===== config.mk =====
export PLATFORM = asap7
export DESIGN_NAME = brake_input_conditioner_flat
export DESIGN_NICKNAME = d
export VERILOG_FILES = /design/src/rtl/brake_input_conditioner_if.sv /design/src/rtl/brake_input_conditioner.sv /design/src/flat_wrapper.sv
export SDC_FILE = /design/constraint.sdc
export NUM_CORES = 1
export LEC_CHECK = 0
export BUFFER_PORTS_ARGS = -buffer_cell BUFx2_ASAP7_75t_R
export CAP_MARGIN = 40
export CORE_ASPECT_RATIO = 0.75
export CORE_MARGIN = 1
export CORE_UTILIZATION = 57
export CORNER = WC
export CTS_BUF_LIST = BUFx8_ASAP7_75t_R
export CTS_CLUSTER_SIZE = 16
export DETAILED_ROUTE_END_ITERATION = 10
export PLACE_DENSITY_LB_ADDON = 0.05
export SLEW_MARGIN = 20
export SYNTH_ARGS = -nofsm -noshare
export SYNTH_HDL_FRONTEND = slang
export SYNTH_SLANG_ARGS = --single-unit

===== constraint.sdc =====
# times in ps, capacitances in fF
create_clock -name c50M -period 575 [get_ports c50M]
set_clock_uncertainty 20 [all_clocks]
set_input_delay 0 -clock c50M [delete_from_list [all_inputs] [get_ports c50M]]
set_output_delay 0 -clock c50M [all_outputs]
set_load 2 [all_outputs]

===== src/rtl/brake_input_conditioner_if.sv =====
// Pedal-side signal bundle between the raw brake switch and the brake light controller.
// master drives the raw switch; slave (the conditioner) drives the cleaned outputs.
interface brake_input_conditioner_if;
    logic       brakeSwitchRaw;
    logic       brakeActive;
    logic       brakeEvent;
    logic [7:0] bounceCount;

    modport master (
        output brakeSwitchRaw,
        input  brakeActive,
        input  brakeEvent,
        input  bounceCount
    );

    modport slave (
        input  brakeSwitchRaw,
        output brakeActive,
        output brakeEvent,
        output bounceCount
    );
endinterface


===== src/rtl/brake_input_conditioner.sv =====
// Brake pedal conditioner: 2-flop synchroniser, debounce FSM, minimum-on stretcher.
// Optional apply flash pattern on brakeActive when BRAKE_FLASH_EN is defined.
module brake_input_conditioner #(
    parameter int DEBOUNCE_CYCLES   = 500000,
    parameter int MIN_ON_CYCLES     = 12500000,
    parameter int FLASH_HALF_CYCLES = 3750000,
    parameter int FLASH_COUNT       = 3,
    parameter int CNT_W             = 24
) (
    input  logic                      c50M,
    input  logic                      reset_n,
    brake_input_conditioner_if.slave  bus
);

    localparam logic [2:0] IDLE     = 3'd0;
    localparam logic [2:0] PRESS_DB = 3'd1;
    localparam logic [2:0] ON       = 3'd2;
    localparam logic [2:0] REL_DB   = 3'd3;
    localparam logic [2:0] HOLD     = 3'd4;

    localparam logic [CNT_W-1:0] DB_LAST  = CNT_W'(DEBOUNCE_CYCLES - 1);
    localparam logic [CNT_W-1:0] MIN_LOAD = CNT_W'(MIN_ON_CYCLES - 1);

    logic             syncMeta;
    logic             sync;
    logic [2:0]       state;
    logic [2:0]       stateNext;
    logic [CNT_W-1:0] dbCnt;
    logic [CNT_W-1:0] dbCntNext;
    logic [CNT_W-1:0] minCnt;
    logic [CNT_W-1:0] minCntNext;
    logic [7:0]       bounceNext;
    logic             eventNext;
    logic             activeNext;
    logic             pending;
    logic             waitLevel;
    logic             dbExpire;
    logic             apply;

    assign pending   = (state == PRESS_DB) || (state == REL_DB);
    assign waitLevel = (state == PRESS_DB);
    assign dbExpire  = (sync == waitLevel) && (dbCnt == DB_LAST);
    assign apply     = (state == PRESS_DB) && (stateNext == ON);

    // NOTE: every variable gets a default first so no path leaves it unassigned (no latch).
    always_comb begin
        stateNext  = state;
        bounceNext = bus.bounceCount;
        case (state)
            IDLE:     if (sync) stateNext = PRESS_DB;
            PRESS_DB: begin
                if (!sync) begin
                    stateNext = IDLE;
                    if (bus.bounceCount != 8'hFF) bounceNext = bus.bounceCount + 8'd1;
                end else if (dbExpire) begin
                    stateNext = ON;
                end
            end
            ON:       if (!sync) stateNext = REL_DB;
            REL_DB: begin
                if (sync)          stateNext = ON;
                else if (dbExpire) stateNext = (minCnt == '0) ? IDLE : HOLD;
            end
            HOLD: begin
                if (sync)                stateNext = ON;
                else if (minCnt == '0)   stateNext = IDLE;
            end
            default:  stateNext = IDLE;
        endcase
    end

    always_comb begin
        dbCntNext = '0;
        if (pending && (stateNext == state) && (sync == waitLevel)) dbCntNext = dbCnt + 1'b1;

        minCntNext = minCnt;
        if (apply)
            minCntNext = MIN_LOAD;
        else if ((state == ON || state == REL_DB || state == HOLD) && minCnt != '0)
            minCntNext = minCnt - 1'b1;

        eventNext = apply;
    end

`ifdef BRAKE_FLASH_EN
    localparam logic [CNT_W-1:0] FLASH_HALF_LAST = CNT_W'(FLASH_HALF_CYCLES - 1);
    localparam logic [CNT_W-1:0] FLASH_IDX_LAST  = CNT_W'(2 * FLASH_COUNT - 1);

    logic             flashing;
    logic             flashingNext;
    logic [CNT_W-1:0] flashCnt;
    logic [CNT_W-1:0] flashCntNext;
    logic [CNT_W-1:0] flashIdx;
    logic [CNT_W-1:0] flashIdxNext;
    logic             flashKeep;

    // The pattern survives a pending release but is dropped on HOLD/IDLE or any return to ON.
    assign flashKeep = flashing && (stateNext == ON || stateNext == REL_DB)
                       && !(state == REL_DB && stateNext == ON);

    always_comb begin
        flashingNext = 1'b0;
        flashCntNext = '0;
        flashIdxNext = '0;
        if (apply) begin
            flashingNext = 1'b1;
        end else if (flashKeep) begin
            flashingNext = 1'b1;
            flashIdxNext = flashIdx;
            flashCntNext = flashCnt + 1'b1;
            if (flashCnt == FLASH_HALF_LAST) begin
                flashCntNext = '0;
                if (flashIdx == FLASH_IDX_LAST) begin
                    flashingNext = 1'b0;
                    flashIdxNext = '0;
                end else begin
                    flashIdxNext = flashIdx + 1'b1;
                end
            end
        end
    end

    // Even half-periods of the pattern are the dark phases.
    always_comb begin
        activeNext = (stateNext == ON || stateNext == REL_DB || stateNext == HOLD)
                     && !(flashingNext && !flashIdxNext[0]);
    end

    always_ff @(posedge c50M or negedge reset_n) begin
        if (!reset_n) begin
            flashing <= 1'b0;
            flashCnt <= '0;
            flashIdx <= '0;
        end else begin
            flashing <= flashingNext;
            flashCnt <= flashCntNext;
            flashIdx <= flashIdxNext;
        end
    end
`else
    always_comb begin
        activeNext = (stateNext == ON || stateNext == REL_DB || stateNext == HOLD);
    end
`endif

    // NOTE: sequential state uses non-blocking assignments so all flops update together.
    always_ff @(posedge c50M or negedge reset_n) begin
        if (!reset_n) begin
            syncMeta        <= 1'b0;
            sync            <= 1'b0;
            state           <= IDLE;
            dbCnt           <= '0;
            minCnt          <= '0;
            bus.brakeActive <= 1'b0;
            bus.brakeEvent  <= 1'b0;
            bus.bounceCount <= 8'd0;
        end else begin
            syncMeta        <= bus.brakeSwitchRaw;
            sync            <= syncMeta;
            state           <= stateNext;
            dbCnt           <= dbCntNext;
            minCnt          <= minCntNext;
            bus.brakeActive <= activeNext;
            bus.brakeEvent  <= eventNext;
            bus.bounceCount <= bounceNext;
        end
    end

endmodule

===== src/flat_wrapper.sv =====
// flat-port wrapper written by rule: the top's interface ports become plain ports
module brake_input_conditioner_flat 
#(
    parameter int DEBOUNCE_CYCLES   = 500000,
    parameter int MIN_ON_CYCLES     = 12500000,
    parameter int FLASH_HALF_CYCLES = 3750000,
    parameter int FLASH_COUNT       = 3,
    parameter int CNT_W             = 24
)
  (c50M, reset_n, bus_brakeSwitchRaw, bus_brakeActive, bus_brakeEvent, bus_bounceCount);
  brake_input_conditioner_if bus_i ();
  input  logic c50M;
  input  logic reset_n;
  input wire logic [$bits(bus_i.brakeSwitchRaw)-1:0] bus_brakeSwitchRaw;
  output wire logic [$bits(bus_i.brakeActive)-1:0] bus_brakeActive;
  output wire logic [$bits(bus_i.brakeEvent)-1:0] bus_brakeEvent;
  output wire logic [$bits(bus_i.bounceCount)-1:0] bus_bounceCount;
  assign bus_i.brakeSwitchRaw = bus_brakeSwitchRaw;
  assign bus_brakeActive = bus_i.brakeActive;
  assign bus_brakeEvent = bus_i.brakeEvent;
  assign bus_bounceCount = bus_i.bounceCount;
  brake_input_conditioner #(.DEBOUNCE_CYCLES(DEBOUNCE_CYCLES), .MIN_ON_CYCLES(MIN_ON_CYCLES), .FLASH_HALF_CYCLES(FLASH_HALF_CYCLES), .FLASH_COUNT(FLASH_COUNT), .CNT_W(CNT_W)) u_core (.c50M(c50M), .reset_n(reset_n), .bus(bus_i));
endmodule

After elaboration in Yosys (flattened, before gate mapping)
Cells that the tools add are included.

cells by class
  equality and inequality tests = 11
  bitwise operators = 1
  reduce and logical (&&, ||, !) cells = 15
  $add $sub $neg = 3
  mux-type cells = 13

operators with widths
  kind                                                                     number
  24-bit two-way mux                                                       3
  3-bit two-way mux                                                        9
  24-bit by 1-bit adder with 24-bit output, second input constant          1
  24-bit by 19-bit equality test with 1-bit output, second input constant  1
  24-bit logical NOT                                                       1
  24-bit nonzero test                                                      1
  24-bit by 1-bit subtractor with 24-bit output, second input constant     1
  3-bit case mux with 5 select lines                                       1
  3-bit by 2-bit equality test with 1-bit output, second input constant    4
  8-bit by 1-bit adder with 8-bit output, second input constant            1
  8-bit != test, second input constant                                     1
  3-bit equality test, second input constant                               2
  1-bit logical AND                                                        5
  1-bit logical OR                                                         5
  3-bit by 1-bit equality test with 1-bit output, second input constant    1
  3-bit equality test                                                      1
  3-bit logical NOT                                                        1
  3-bit AND reduction                                                      1
  2-bit nonzero test                                                       1
  1-bit equality test                                                      1
  1-bit NOT                                                                1

storage, ports and cells
  output and inout port bits = 10
  register bits = 63
  bits of input ports = 3

Depth between registers and ports, before layout
Gate-level depths: netlist of the first run.

  depth in word-level cells = 10
  gate-level depth with buffers = 8
  depth with buffers taken out = 6

Least setup slack after synthesis of the first run
OpenSTA, ideal clock, no wires.

  kind = reg2reg
  start point = register u_core.dbCnt[0]
  end point = register u_core.dbCnt[14]
  data required time = 520.0 ps
  clock period less this slack = 500.4 ps
  stages on the path, launching flop included = 8
  path slack = 74.6 ps
  data arrival time = 445.4 ps
  setup time = 35.0 ps
  buffers on the path = 2
  cells stage by stage = DFFASRHQNx1 > OR5x1 > BUFx3 > OR3x1 > BUFx6f > OR4x1 > NAND2x1 > AND3x2

between the ends
  cells in the longest elaborated chain, start to end = 9
  elaborated cells between the ends (all ways) = 12

RTL lines
  item                                              RTL line                                                      RTL
  from (decl)                                       brake_input_conditioner.sv:28                                 logic [CNT_W-1:0] dbCnt;
  from (signal assigned)                            brake_input_conditioner.sv:161                                dbCnt <= dbCntNext;
  24-bit by 19-bit equality test with 1-bit output  brake_input_conditioner.sv:42                                 assign dbExpire = (sync == waitLevel) && (dbCnt == DB_LAST);
  1-bit logical AND                                 brake_input_conditioner.sv:42
  3-bit two-way mux, on equally long branches       brake_input_conditioner.sv:62, brake_input_conditioner.sv:55
  3-bit two-way mux, on equally long branches       brake_input_conditioner.sv:61, brake_input_conditioner.sv:52
  3-bit case mux with 5 select lines                brake_input_conditioner.sv:49                                 case (state)
  3-bit equality test                               brake_input_conditioner.sv:74                                 if (pending && (stateNext == state) && (sync == waitLevel)) dbCntNext = dbCnt + 1'b1;
  1-bit logical AND (2 in a row)                    brake_input_conditioner.sv:74
  24-bit two-way mux (*)                            brake_input_conditioner.sv:74
  net u_core.dbCntNext[14]                          brake_input_conditioner.sv:29                                 logic [CNT_W-1:0] dbCntNext;

The timed path passes the listed nets; every way through them passes the cells marked *.
A chain may end at the register's enable or synchronous reset.

Worst setup path after layout of the first run
  start point = register u_core.dbCnt[2]
  end point = register u_core.dbCnt[20]

The elaborated chain is that of the path after synthesis.

==> results of run 1 <==
report_power, final:
part           leakage (uW)  switching, uW  internal (uW)
combinational         0.537           14.6           12.7
clock                0.0343           37.3           43.9
sequential            0.119           5.47           67.6
total                 0.690           57.4            124
sequential cells by signal, summed over array words and instances (netlist names):
signal / flops
u_core.state: 3
u_core.dbCnt: 24
u_core.bus.brakeEvent: 1
u_core.bus.bounceCount: 8
u_core.bus.brakeActive: 1
u_core.minCnt: 24
u_core.syncMeta: 1
u_core.sync: 1
final timing paths:
kind,to,start,cells after the start,slack (ps)
max in group asynchronous,u_core.minCnt[9]$_DFFE_PN0P_,reset_n,5,470
setup / recovery,u_core.dbCnt[20]$_DFF_PN0_,u_core.dbCnt[2]$_DFF_PN0_,5,37
setup reg to reg,u_core.dbCnt[20]$_DFF_PN0_,u_core.dbCnt[2]$_DFF_PN0_,5,37
min in group c50M,u_core.syncMeta$_DFF_PN0_,bus_brakeSwitchRaw,5,13
hold reg to reg,u_core.sync$_DFF_PN0_,u_core.syncMeta$_DFF_PN0_,1,48
hold / removal,u_core.bus.bounceCount[2]$_DFFE_PN0P_,reset_n,5,4
through the flow:
step                      utilization, %  setup slack [ps]
after CTS                           67.4              38.2
final                               67.4              37.5
after global placement              64.5              49.8
after floorplan                        -              74.6
after global routing                67.4              23.0
after detailed placement            64.5              41.7
cells in the final DEF (no fill, tap or decap), drive strengths merged, types with 3 or more instances in the layout:
master,count
XOR2,5
OAI21,14
NAND3,6
INV,48
XNOR2,6
OA21,8
NAND2,27
AND2,21
AND3,35
BUF,41
OR3,19
OR5,7
TIEHI,63
AND5,4
OA211,13
OA31,3
OR4,16
AND4,16
AO21,24
AOI21,7
OR2,6
DFFASRHQN,63
timing repair:
item | in CTS | in global routing
hold buffers | 8 | 0
endpoints found under the hold margin | 43 | 0
setup buffers | 0 | 0
worst register-to-register path, delay by kind of cell, from the launching register on:
kind / cells / stage delay [ps]
and+or+nand+nor: 4 / 325
xor gates and xnor gates: 1 / 57
DFF: 1 / 105
routing by layer:
layer | vias up | GRT usage [%]
M7 | - | 0
M3 | 215 | 14.3
M2 | 2096 | 23.0
M1 | 1402 | -
M6 | 0 | 0
M5 | 0 | 2.44
M4 | 16 | 2.54
cells by family (layout without fill, tap and decap cells):
| logic type | Yosys count | in the layout |
|---|---|---|
| buffers and inverters | 56 | 89 |
| AND/OR/NAND/NOR | 160 | 160 |
| XOR/XNOR | 11 | 11 |
| AO/OA/AOI/OAI | 72 | 72 |
| other | 1 | 63 |
| flip-flops | 63 | 63 |
final cells by class:
| cell class | instances | area share (%) |
|---|---|---|
| Timing Repair Buffer | 32 | 4.14 |
| Tie cell | 63 | 4.58 |
| Tap cell | 60 | 2.91 |
| Clock buffer | 9 | 2.62 |
| Clock inverter | 7 | 0.654 |
| Inverter | 41 | 3.01 |
| Multi-Input combinational cell | 243 | 42.4 |
| Sequential cell | 63 | 39.7 |
==> impl_metrics.ini, run 1 <==
[timing]
layout_min_cycle_time_ps = 538
finalSetupTns_ps = 0
setup_viol = 0
slew_headroom_pct = 46.7
tightestPinTransition_ps = 170
fmaxAchievable_mhz = 1860
drv_slew = 0
rsz0062_at_grt = false
hold_viol = 0
fin_crit_sh_pct = 93.5
holdWs_ps = 3.79

[logic_synthesis]
synth_comb_area_leader = simple AND/OR/NAND/NOR gates
synth_cell_types = 31
netlist_instances = 363
synthAdderAreaFrac_pct = 0
netlist_area_sq_um = 52.6
ys.flop_type = DFFASRHQNx1
synth_seq_cells = 63
synth_most_common_cell = DFFASRHQNx1
ys_async_sr_fraction_pct = 100
synth_top_area_share_pct = 45.4
synthTopCellsByArea = DFFASRHQNx1 (45%), AND3x1 (5.7%), NAND2x1 (4.5%)
ys_top_cells_by_count = DFFASRHQNx1 (63), INVx1 (40), AND3x1 (34), NAND2x1 (27), AO21x1 (24)
synth_top_area_cell = DFFASRHQNx1
synth_compound_area_share_pct = 15.6
ys_seq_area_share_pct = 45.4
yosys_warnings = 1
synth-simple-area-share_pct = 29.6
synth_xor_area_share_pct = 3.35
syn_avg_cell_area_sq_um = 0.145

[global_routing]
track_usage_pct = 8.49
grt_max_degree = 43
grt_pass1_vias = 3213
grt_pass1_wl_microns = 1490
grt-ovfl-total = 0

[floorplanning]
rows = 30
initial_utilization_pct = 58.9
ios = 13
dieHeight_microns = 10.3
die_w_microns = 13.1
dieArea_sq_um = 135
core_area_sq_um = 89.2

[layout]
nFillCells = 496
drive_gt1_share_pct = 24.5
seq_area_sq_um = 23.9
stdcell_count = 518
design_area_sq_um = 60.2
fin_nets = 456
diodes = 0
multiInputGateArea_sq_um = 25.5
syn2layout_area_growth_pct = 14.4

[pwr]
ir_worst_vdd_mv = 1.74
leakage_uw = 0.690
power_uw = 182
power.density_nw_per_um2 = 3030

[place]
dp_hpwl_microns = 632
placed_cells = 494
place_area_sq_um = 57.5
io_buffers = 12
gp_congestion = 0.547

[routing]
wl_m3_microns = 409
wl_per_cell_microns = 1.75
top_layer = M5
drt_first_iter_violations = 81
via_count = 3729
wl_m2_microns = 389
routed_via_density = 7.20
drc_errors = 0
wirelength_microns = 906
firstDrtPassIters = 4
drtAntennaViolNets = 0
wl_m4_microns = 89

[clocking]
cts_made_buffers = 9
ctsLongestPathBuffers = 2
htree_num_levels = 3
cts_sinks = 63
clockRootBuffer = BUFx8
clock_latency_ps = 75
cts_tree = done
path_clk_slew_ps = 22

[critical_path]
required_ps = 599
path_buf_inv = 0
startpoint_type = flop
worstPathMaxFanout = 13
slowest_stage = OR5x1
crit_arrival_ps = 562
max_stage_delay_ps = 107
end_kind = flop
critical-path-top-delay-family = simple AND/OR/NAND/NOR gates
cp_cell_sequence = OR5x1 -> OR3x1 -> OR4x1 -> XOR2x2 -> AND2x2
worst-setup-path-type = flop to flop

[worst_hold_path]
holdCritPathClass = primary input to async pin

[outcome]
status = finished, final reports clean

[run]
drv_cap = 0
Power figures use the tool's default switching activity.
==> run 2: changes to the inputs <==
BUFFER_PORTS_ARGS = -buffer_cell BUFx3_ASAP7_75t_R   (was -buffer_cell BUFx2_ASAP7_75t_R)
CORE_MARGIN = 1.2   (was 1)
==> run 2 against run 1 <==
  * Global-route usage shrank 0.20 points
  * Cell count up 0.19%
  * Critical path type unchanged
  * Via count shrank 0.67%
==> impl_metrics.ini, run 2 (synthesized netlist as in run 1, its figures left out) <==
[floorplanning]
die_w_microns = 13.5
rows = 30
core_area_sq_um = 89.2
dieArea_sq_um = 145
initial_utilization_pct = 58.9
ios = 13
dieHeight_microns = 10.7

[pwr]
ir_worst_vdd_mv = 1.55
leakage_uw = 0.700
seqPwrFrac_pct = 39.0
pwr-share-comb_pct = 15.9
p_int_uw = 130
switchingPower_uw = 57.0
p_sw_share_pct = 30.4
clockPowerShare_pct = 45.1
power.density_nw_per_um2 = 3100

[layout]
final_cell_mix = DFFASRHQNx1 (63), TIEHIx1 (63), INVx1 (42)
nFillCells = 491
design_area_sq_um = 60.5
diodes = 0
reg.largest.list = u_core.dbCnt (24), u_core.minCnt (24), u_core.bus.bounceCount (8)
drive_gt1_share_pct = 24.8
syn2layout_area_growth_pct = 15.1
fin_nets = 457

[worst_hold_path]
hp-start = bus_brakeSwitchRaw
whs_path_depth = 5
holdPathEnd = u_core.syncMeta$_DFF_PN0_
holdCritPathClass = primary input to flop

[clocking]
cts_setup_buffers = 0
cts_sinks = 63
path_clk_slew_ps = 21
clock_latency_ps = 75
ctsLongestPathBuffers = 2
ctsHoldBuffers = 8
cts_made_buffers = 9
cts_tree = done
htree_num_levels = 3
clockRootBuffer = BUFx8

[critical_path]
path_buf_inv = 0
end_kind = flop
worstReg2RegEnd = u_core.dbCnt[20]$_DFF_PN0_
required_ps = 599
critical-path-top-delay-family = simple AND/OR/NAND/NOR gates
worstPathMaxFanout = 13
max_stage_delay_ps = 106
worst-setup-path-type = flop to flop
rrSetupSlack_ps = 37
startpoint_type = flop
cp_cell_sequence = OR5x1 -> OR3x1 -> OR4x1 -> XOR2x2 -> AND2x2
slowest_stage = OR5x1
ff2ff_path_depth = 5
crit_arrival_ps = 562
r2r-start = u_core.dbCnt[2]$_DFF_PN0_

[global_routing]
track_usage_pct = 8.30
grt_pass1_wl_microns = 1540
grt_max_degree = 44
grt-ovfl-total = 0
grt_pass1_vias = 3287

[outcome]
status = finished, final reports clean

[place]
place_area_sq_um = 57.7
gp_congestion = 0.553
dp_hpwl_microns = 642
io_buffers = 12

[timing]
fmaxAchievable_mhz = 1860
fin_crit_sh_pct = 93.6
finalSetupTns_ps = 0
hold_viol = 0
drv_slew = 0
setup_viol = 0
rsz0062_at_grt = false
layout_min_cycle_time_ps = 538
tightestPinTransition_ps = 194
slew_headroom_pct = 39.2

[routing]
drt_first_iter_violations = 94
via_count = 3704
drtAntennaViolNets = 0
drc_errors = 0
wl_per_cell_microns = 1.79
routed_via_density = 7.14
firstDrtPassIters = 3
wirelength_microns = 929

[run]
drv_cap = 0
[run 2: worst max-delay path by stage]
stage                     depth (start not counted)  slack (ps)                          to                 startpoint
final                                             5          37  u_core.dbCnt[20]$_DFF_PN0_  u_core.dbCnt[2]$_DFF_PN0_
after global routing                              5          24  u_core.dbCnt[20]$_DFF_PN0_  u_core.dbCnt[2]$_DFF_PN0_
after CTS                                         5          39  u_core.dbCnt[20]$_DFF_PN0_  u_core.dbCnt[2]$_DFF_PN0_
after detailed placement                          5          42  u_core.dbCnt[20]$_DFF_PN0_  u_core.dbCnt[2]$_DFF_PN0_
after global placement                            5          50  u_core.dbCnt[17]$_DFF_PN0_  u_core.dbCnt[2]$_DFF_PN0_
after floorplan                                   7          75  u_core.dbCnt[14]$_DFF_PN0_  u_core.dbCnt[0]$_DFF_PN0_
[run 2: worst min-delay path: cells and delay by family]
| kind | cells | cell delay [ps] |
|---|---|---|
| buffers and inverters | 5 | 128 |
[run 2: stage by stage]
stage | std cells | util, % | total power, uW | setup WS [ps] | hold slack [ps]
final | 519 | 67.8 | 188 | 36.7 | 11.5
after floorplan | 425 | - | 92.6 | 74.6 | -48.2
after CTS | 518 | 67.7 | 189 | 38.6 | 6.16
after global routing | 519 | 67.8 | 195 | 24.2 | 9.95
after detailed placement | 494 | 64.7 | 104 | 41.7 | -15.1
after global placement | 494 | 64.7 | 103 | 49.8 | -15.4
[run 2: cell type report]
class / instances / area [sq um] / area share, %
clock buffer: 10 / 1.75 / 2.89
clock inverter: 6 / 0.335 / 0.554
inverter: 41 / 1.81 / 2.99
multi-input combinational: 243 / 25.5 / 42.1
sequential: 63 / 23.9 / 39.5
tap: 60 / 1.75 / 2.89
tie: 63 / 2.76 / 4.55
timing repair buffer: 33 / 2.73 / 4.51
[run 2: power groups by stage]
stage | combinational, uW | sequential, uW | clock (uW)
2_1_floorplan | 18.7 | 73.8 | 0
4_1_cts | 30.1 | 73.2 | 86.1
3_3_place_gp | 28.8 | 74.4 | 0
6_report | 29.9 | 73.2 | 84.7
3_5_place_dp | 29.1 | 74.5 | 0
5_1_grt | 31.8 | 73.6 | 89.6
[run 2: routing by layer]
layer / vias up / routed length (microns) / global-route usage, %
M4: 12 / 95 / 2.63
M1: 1404 / - / -
M2: 2086 / 388 / 21.1
M3: 202 / 432 / 14.9
M5: 0 / 13 / 2.21
M7: - / 0 / 0
M6: 0 / 0 / 0
==> run 3: changes to the inputs <==
ABC_AREA = 1   (was default)
==> run 3 against run 2 <==
  * Worst setup slack gained 5.5 ps
  * Via count shrank 7.4%
  * Non-clock buffer count shrank 1
  * Critical endpoint is now u_core.dbCnt[23]$_DFF_PN0_
  * Critical path depth grew 5
  * Wire length shrank 6.4%
  * Synthesized area grew 9.5%
  * Core utilization is essentially flat
  * Critical path type unchanged
  * First-iteration DRC count shrank 54%
  * Sequential share of layout area shrank 3.1 points
  * Die area grew 7.5%
  * Largest power group unchanged
==> impl_metrics.ini, run 3 <==
[critical_path]
worst-setup-path-type = flop to flop
crit_arrival_ps = 555
worstPathMaxFanout = 14
end_kind = flop
r2r-start = u_core.state[0]$_DFF_PN0_
worstReg2RegEnd = u_core.dbCnt[23]$_DFF_PN0_
rrSetupSlack_ps = 42
startpoint_type = flop
ff2ff_path_depth = 10
required_ps = 597

[layout]
syn2layout_area_growth_pct = 13.9
post-route-util_pct = 67.8
drive_gt1_share_pct = 27.8
fin_nets = 493
diodes = 0
seq_area_sq_um = 23.9
final_cell_mix = DFFASRHQNx1 (63), TIEHIx1 (63), INVx1 (55)
reg.largest.list = u_core.dbCnt (24), u_core.minCnt (24), u_core.bus.bounceCount (8)
multiInputGateArea_sq_um = 29.9
nFillCells = 512

[global_routing]
grt_pass1_vias = 3147
grt-ovfl-total = 0
grt_max_degree = 42
grt_pass1_wl_microns = 1470
track_usage_pct = 7.46

[routing]
drc_errors = 0
via_count = 3431
drt_first_iter_violations = 43
drtAntennaViolNets = 0
routed_via_density = 6.18
wl_per_cell_microns = 1.57
firstDrtPassIters = 3
wirelength_microns = 870

[floorplanning]
dieHeight_microns = 11.1
initial_utilization_pct = 59.5
core_area_sq_um = 96.7
dieArea_sq_um = 155
rows = 31
ios = 13
die_w_microns = 14.0

[clocking]
clock_latency_ps = 75
cts_setup_buffers = 0
htree_num_levels = 3
ctsLongestPathBuffers = 2
cts_made_buffers = 9
ctsHoldBuffers = 8
cts_tree = done
path_clk_slew_ps = 21
cts_sinks = 63
clockRootBuffer = BUFx8

[timing]
slew_headroom_pct = 54.4
hold_viol = 0
fmaxAchievable_mhz = 1880
setup_viol = 0
tightestPinTransition_ps = 146
rsz0062_at_grt = false
drv_slew = 0
layout_min_cycle_time_ps = 533
finalSetupTns_ps = 0
fin_crit_sh_pct = 92.7

[logic_synthesis]
syn_avg_cell_area_sq_um = 0.146
ys_seq_area_share_pct = 41.5
netlist_area_sq_um = 57.6
yosys_warnings = 1
netlist_instances = 393
synth_most_common_cell = DFFASRHQNx1
synthTopCellsByArea = DFFASRHQNx1 (41%), XOR2x2 (8.1%), NOR2x1 (6.8%)
synth_top_area_cell = DFFASRHQNx1
ys.flop_type = DFFASRHQNx1
ys_top_cells_by_count = DFFASRHQNx1 (63), INVx1 (53), NOR2x1 (45), NAND2x1 (43), XOR2x2 (29)
synth_seq_cells = 63
synth_top_area_share_pct = 41.5
ys_async_sr_fraction_pct = 100
synth_cell_types = 32

[place]
dp_hpwl_microns = 655
io_buffers = 12
gp_congestion = 0.566

[worst_hold_path]
holdCritPathClass = primary input to async pin

[run]
drv_cap = 0

[pwr]
ir_worst_vdd_mv = 1.06
leakage_uw = 0.751
power.density_nw_per_um2 = 2940

[outcome]
status = finished, final reports clean
[run 3: changes by cell type after synthesis, moves of 13 or more]
cell	before	now
NOR2x1	1	45
XOR2x2	5	29
NOR2x2	0	23
AO21x1	24	7
NAND2x1	27	43
AND3x1	34	19
OR4x1	16	1
INVx1	40	53
OA211x2	13	0
[run 3: final cells by class]
class                   instances  area share [%]
clock buffers                  11            2.93
clock inverters                 3           0.222
inverters                      56            3.85
multi-input cells             265            45.6
flip-flops and latches         63            36.4
well taps                      62            2.76
tie cells                      63            4.20
repair buffers                 32            4.07
[run 3: worst max path at each step]
stage	from	end	slack, ps	depth (start not counted)
3_5_place_dp	u_core.state[0]$_DFF_PN0_	u_core.dbCnt[23]$_DFF_PN0_	46	10
6_report	u_core.state[0]$_DFF_PN0_	u_core.dbCnt[23]$_DFF_PN0_	42	10
3_3_place_gp	u_core.state[0]$_DFF_PN0_	u_core.dbCnt[23]$_DFF_PN0_	49	10
4_1_cts	u_core.state[0]$_DFF_PN0_	u_core.dbCnt[23]$_DFF_PN0_	43	10
5_1_grt	u_core.state[0]$_DFF_PN0_	u_core.dbCnt[23]$_DFF_PN0_	21	10
2_1_floorplan	u_core.state[0]$_DFF_PN0_	u_core.dbCnt[10]$_DFF_PN0_	89	10
[run 3: metal layers]
metal	wire length (microns)	GRT usage, %	share of wire, %
M7	0	0	0
M6	0	0	0
M2	399	19.7	46
M4	71	2.61	8.2
M3	385	12.7	44
M5	13	1.92	1.5
[run 3: report_power, final]
part | switching, uW | total (uW) | internal (uW)
Sequential | 3.58 | 71.7 | 68.0
Clock | 34.9 | 86.3 | 51.3
Combinational | 19.2 | 34.6 | 14.8
Total | 57.7 | 192 | 134
[run 3: logic make-up (layout without fill, tap and decap cells)]
kind of cell    Yosys count  count (layout)  synth area share, %
xor+xnor                 32              32                 8.94
compound gates           36              36                 7.22
simple gates            197             197                 35.7
buf+inv                  64             102                 6.53
other cells               1              63               0.0760
flops                    63              63                 41.5
[run 3: critical path, cell delays in order (launching register included)]
cell         delay, ps
DFFASRHQNx1        127
INVx4               27
AND3x4              44
XOR2x1              47
NAND2x1             33
OAI21x1             19
AOI21x1             34
AND2x4              40
NAND2x2             13
BUFx5               63
NOR2x1              25
[run 3: stage by stage]
step | instances | hold WS, ps | instance area, sq um | setup WS, ps | total power [uW]
after global placement | 533 | -15.4 | 62.9 | 49.0 | 107
after floorplan | 455 | -48.2 | 60.3 | 88.8 | 96.3
after detailed placement | 533 | -15.1 | 62.9 | 46.0 | 107
after global routing | 555 | 6.18 | 65.6 | 20.6 | 200
after CTS | 555 | 6.73 | 65.6 | 43.0 | 194
final | 555 | 7.24 | 65.6 | 42.2 | 192
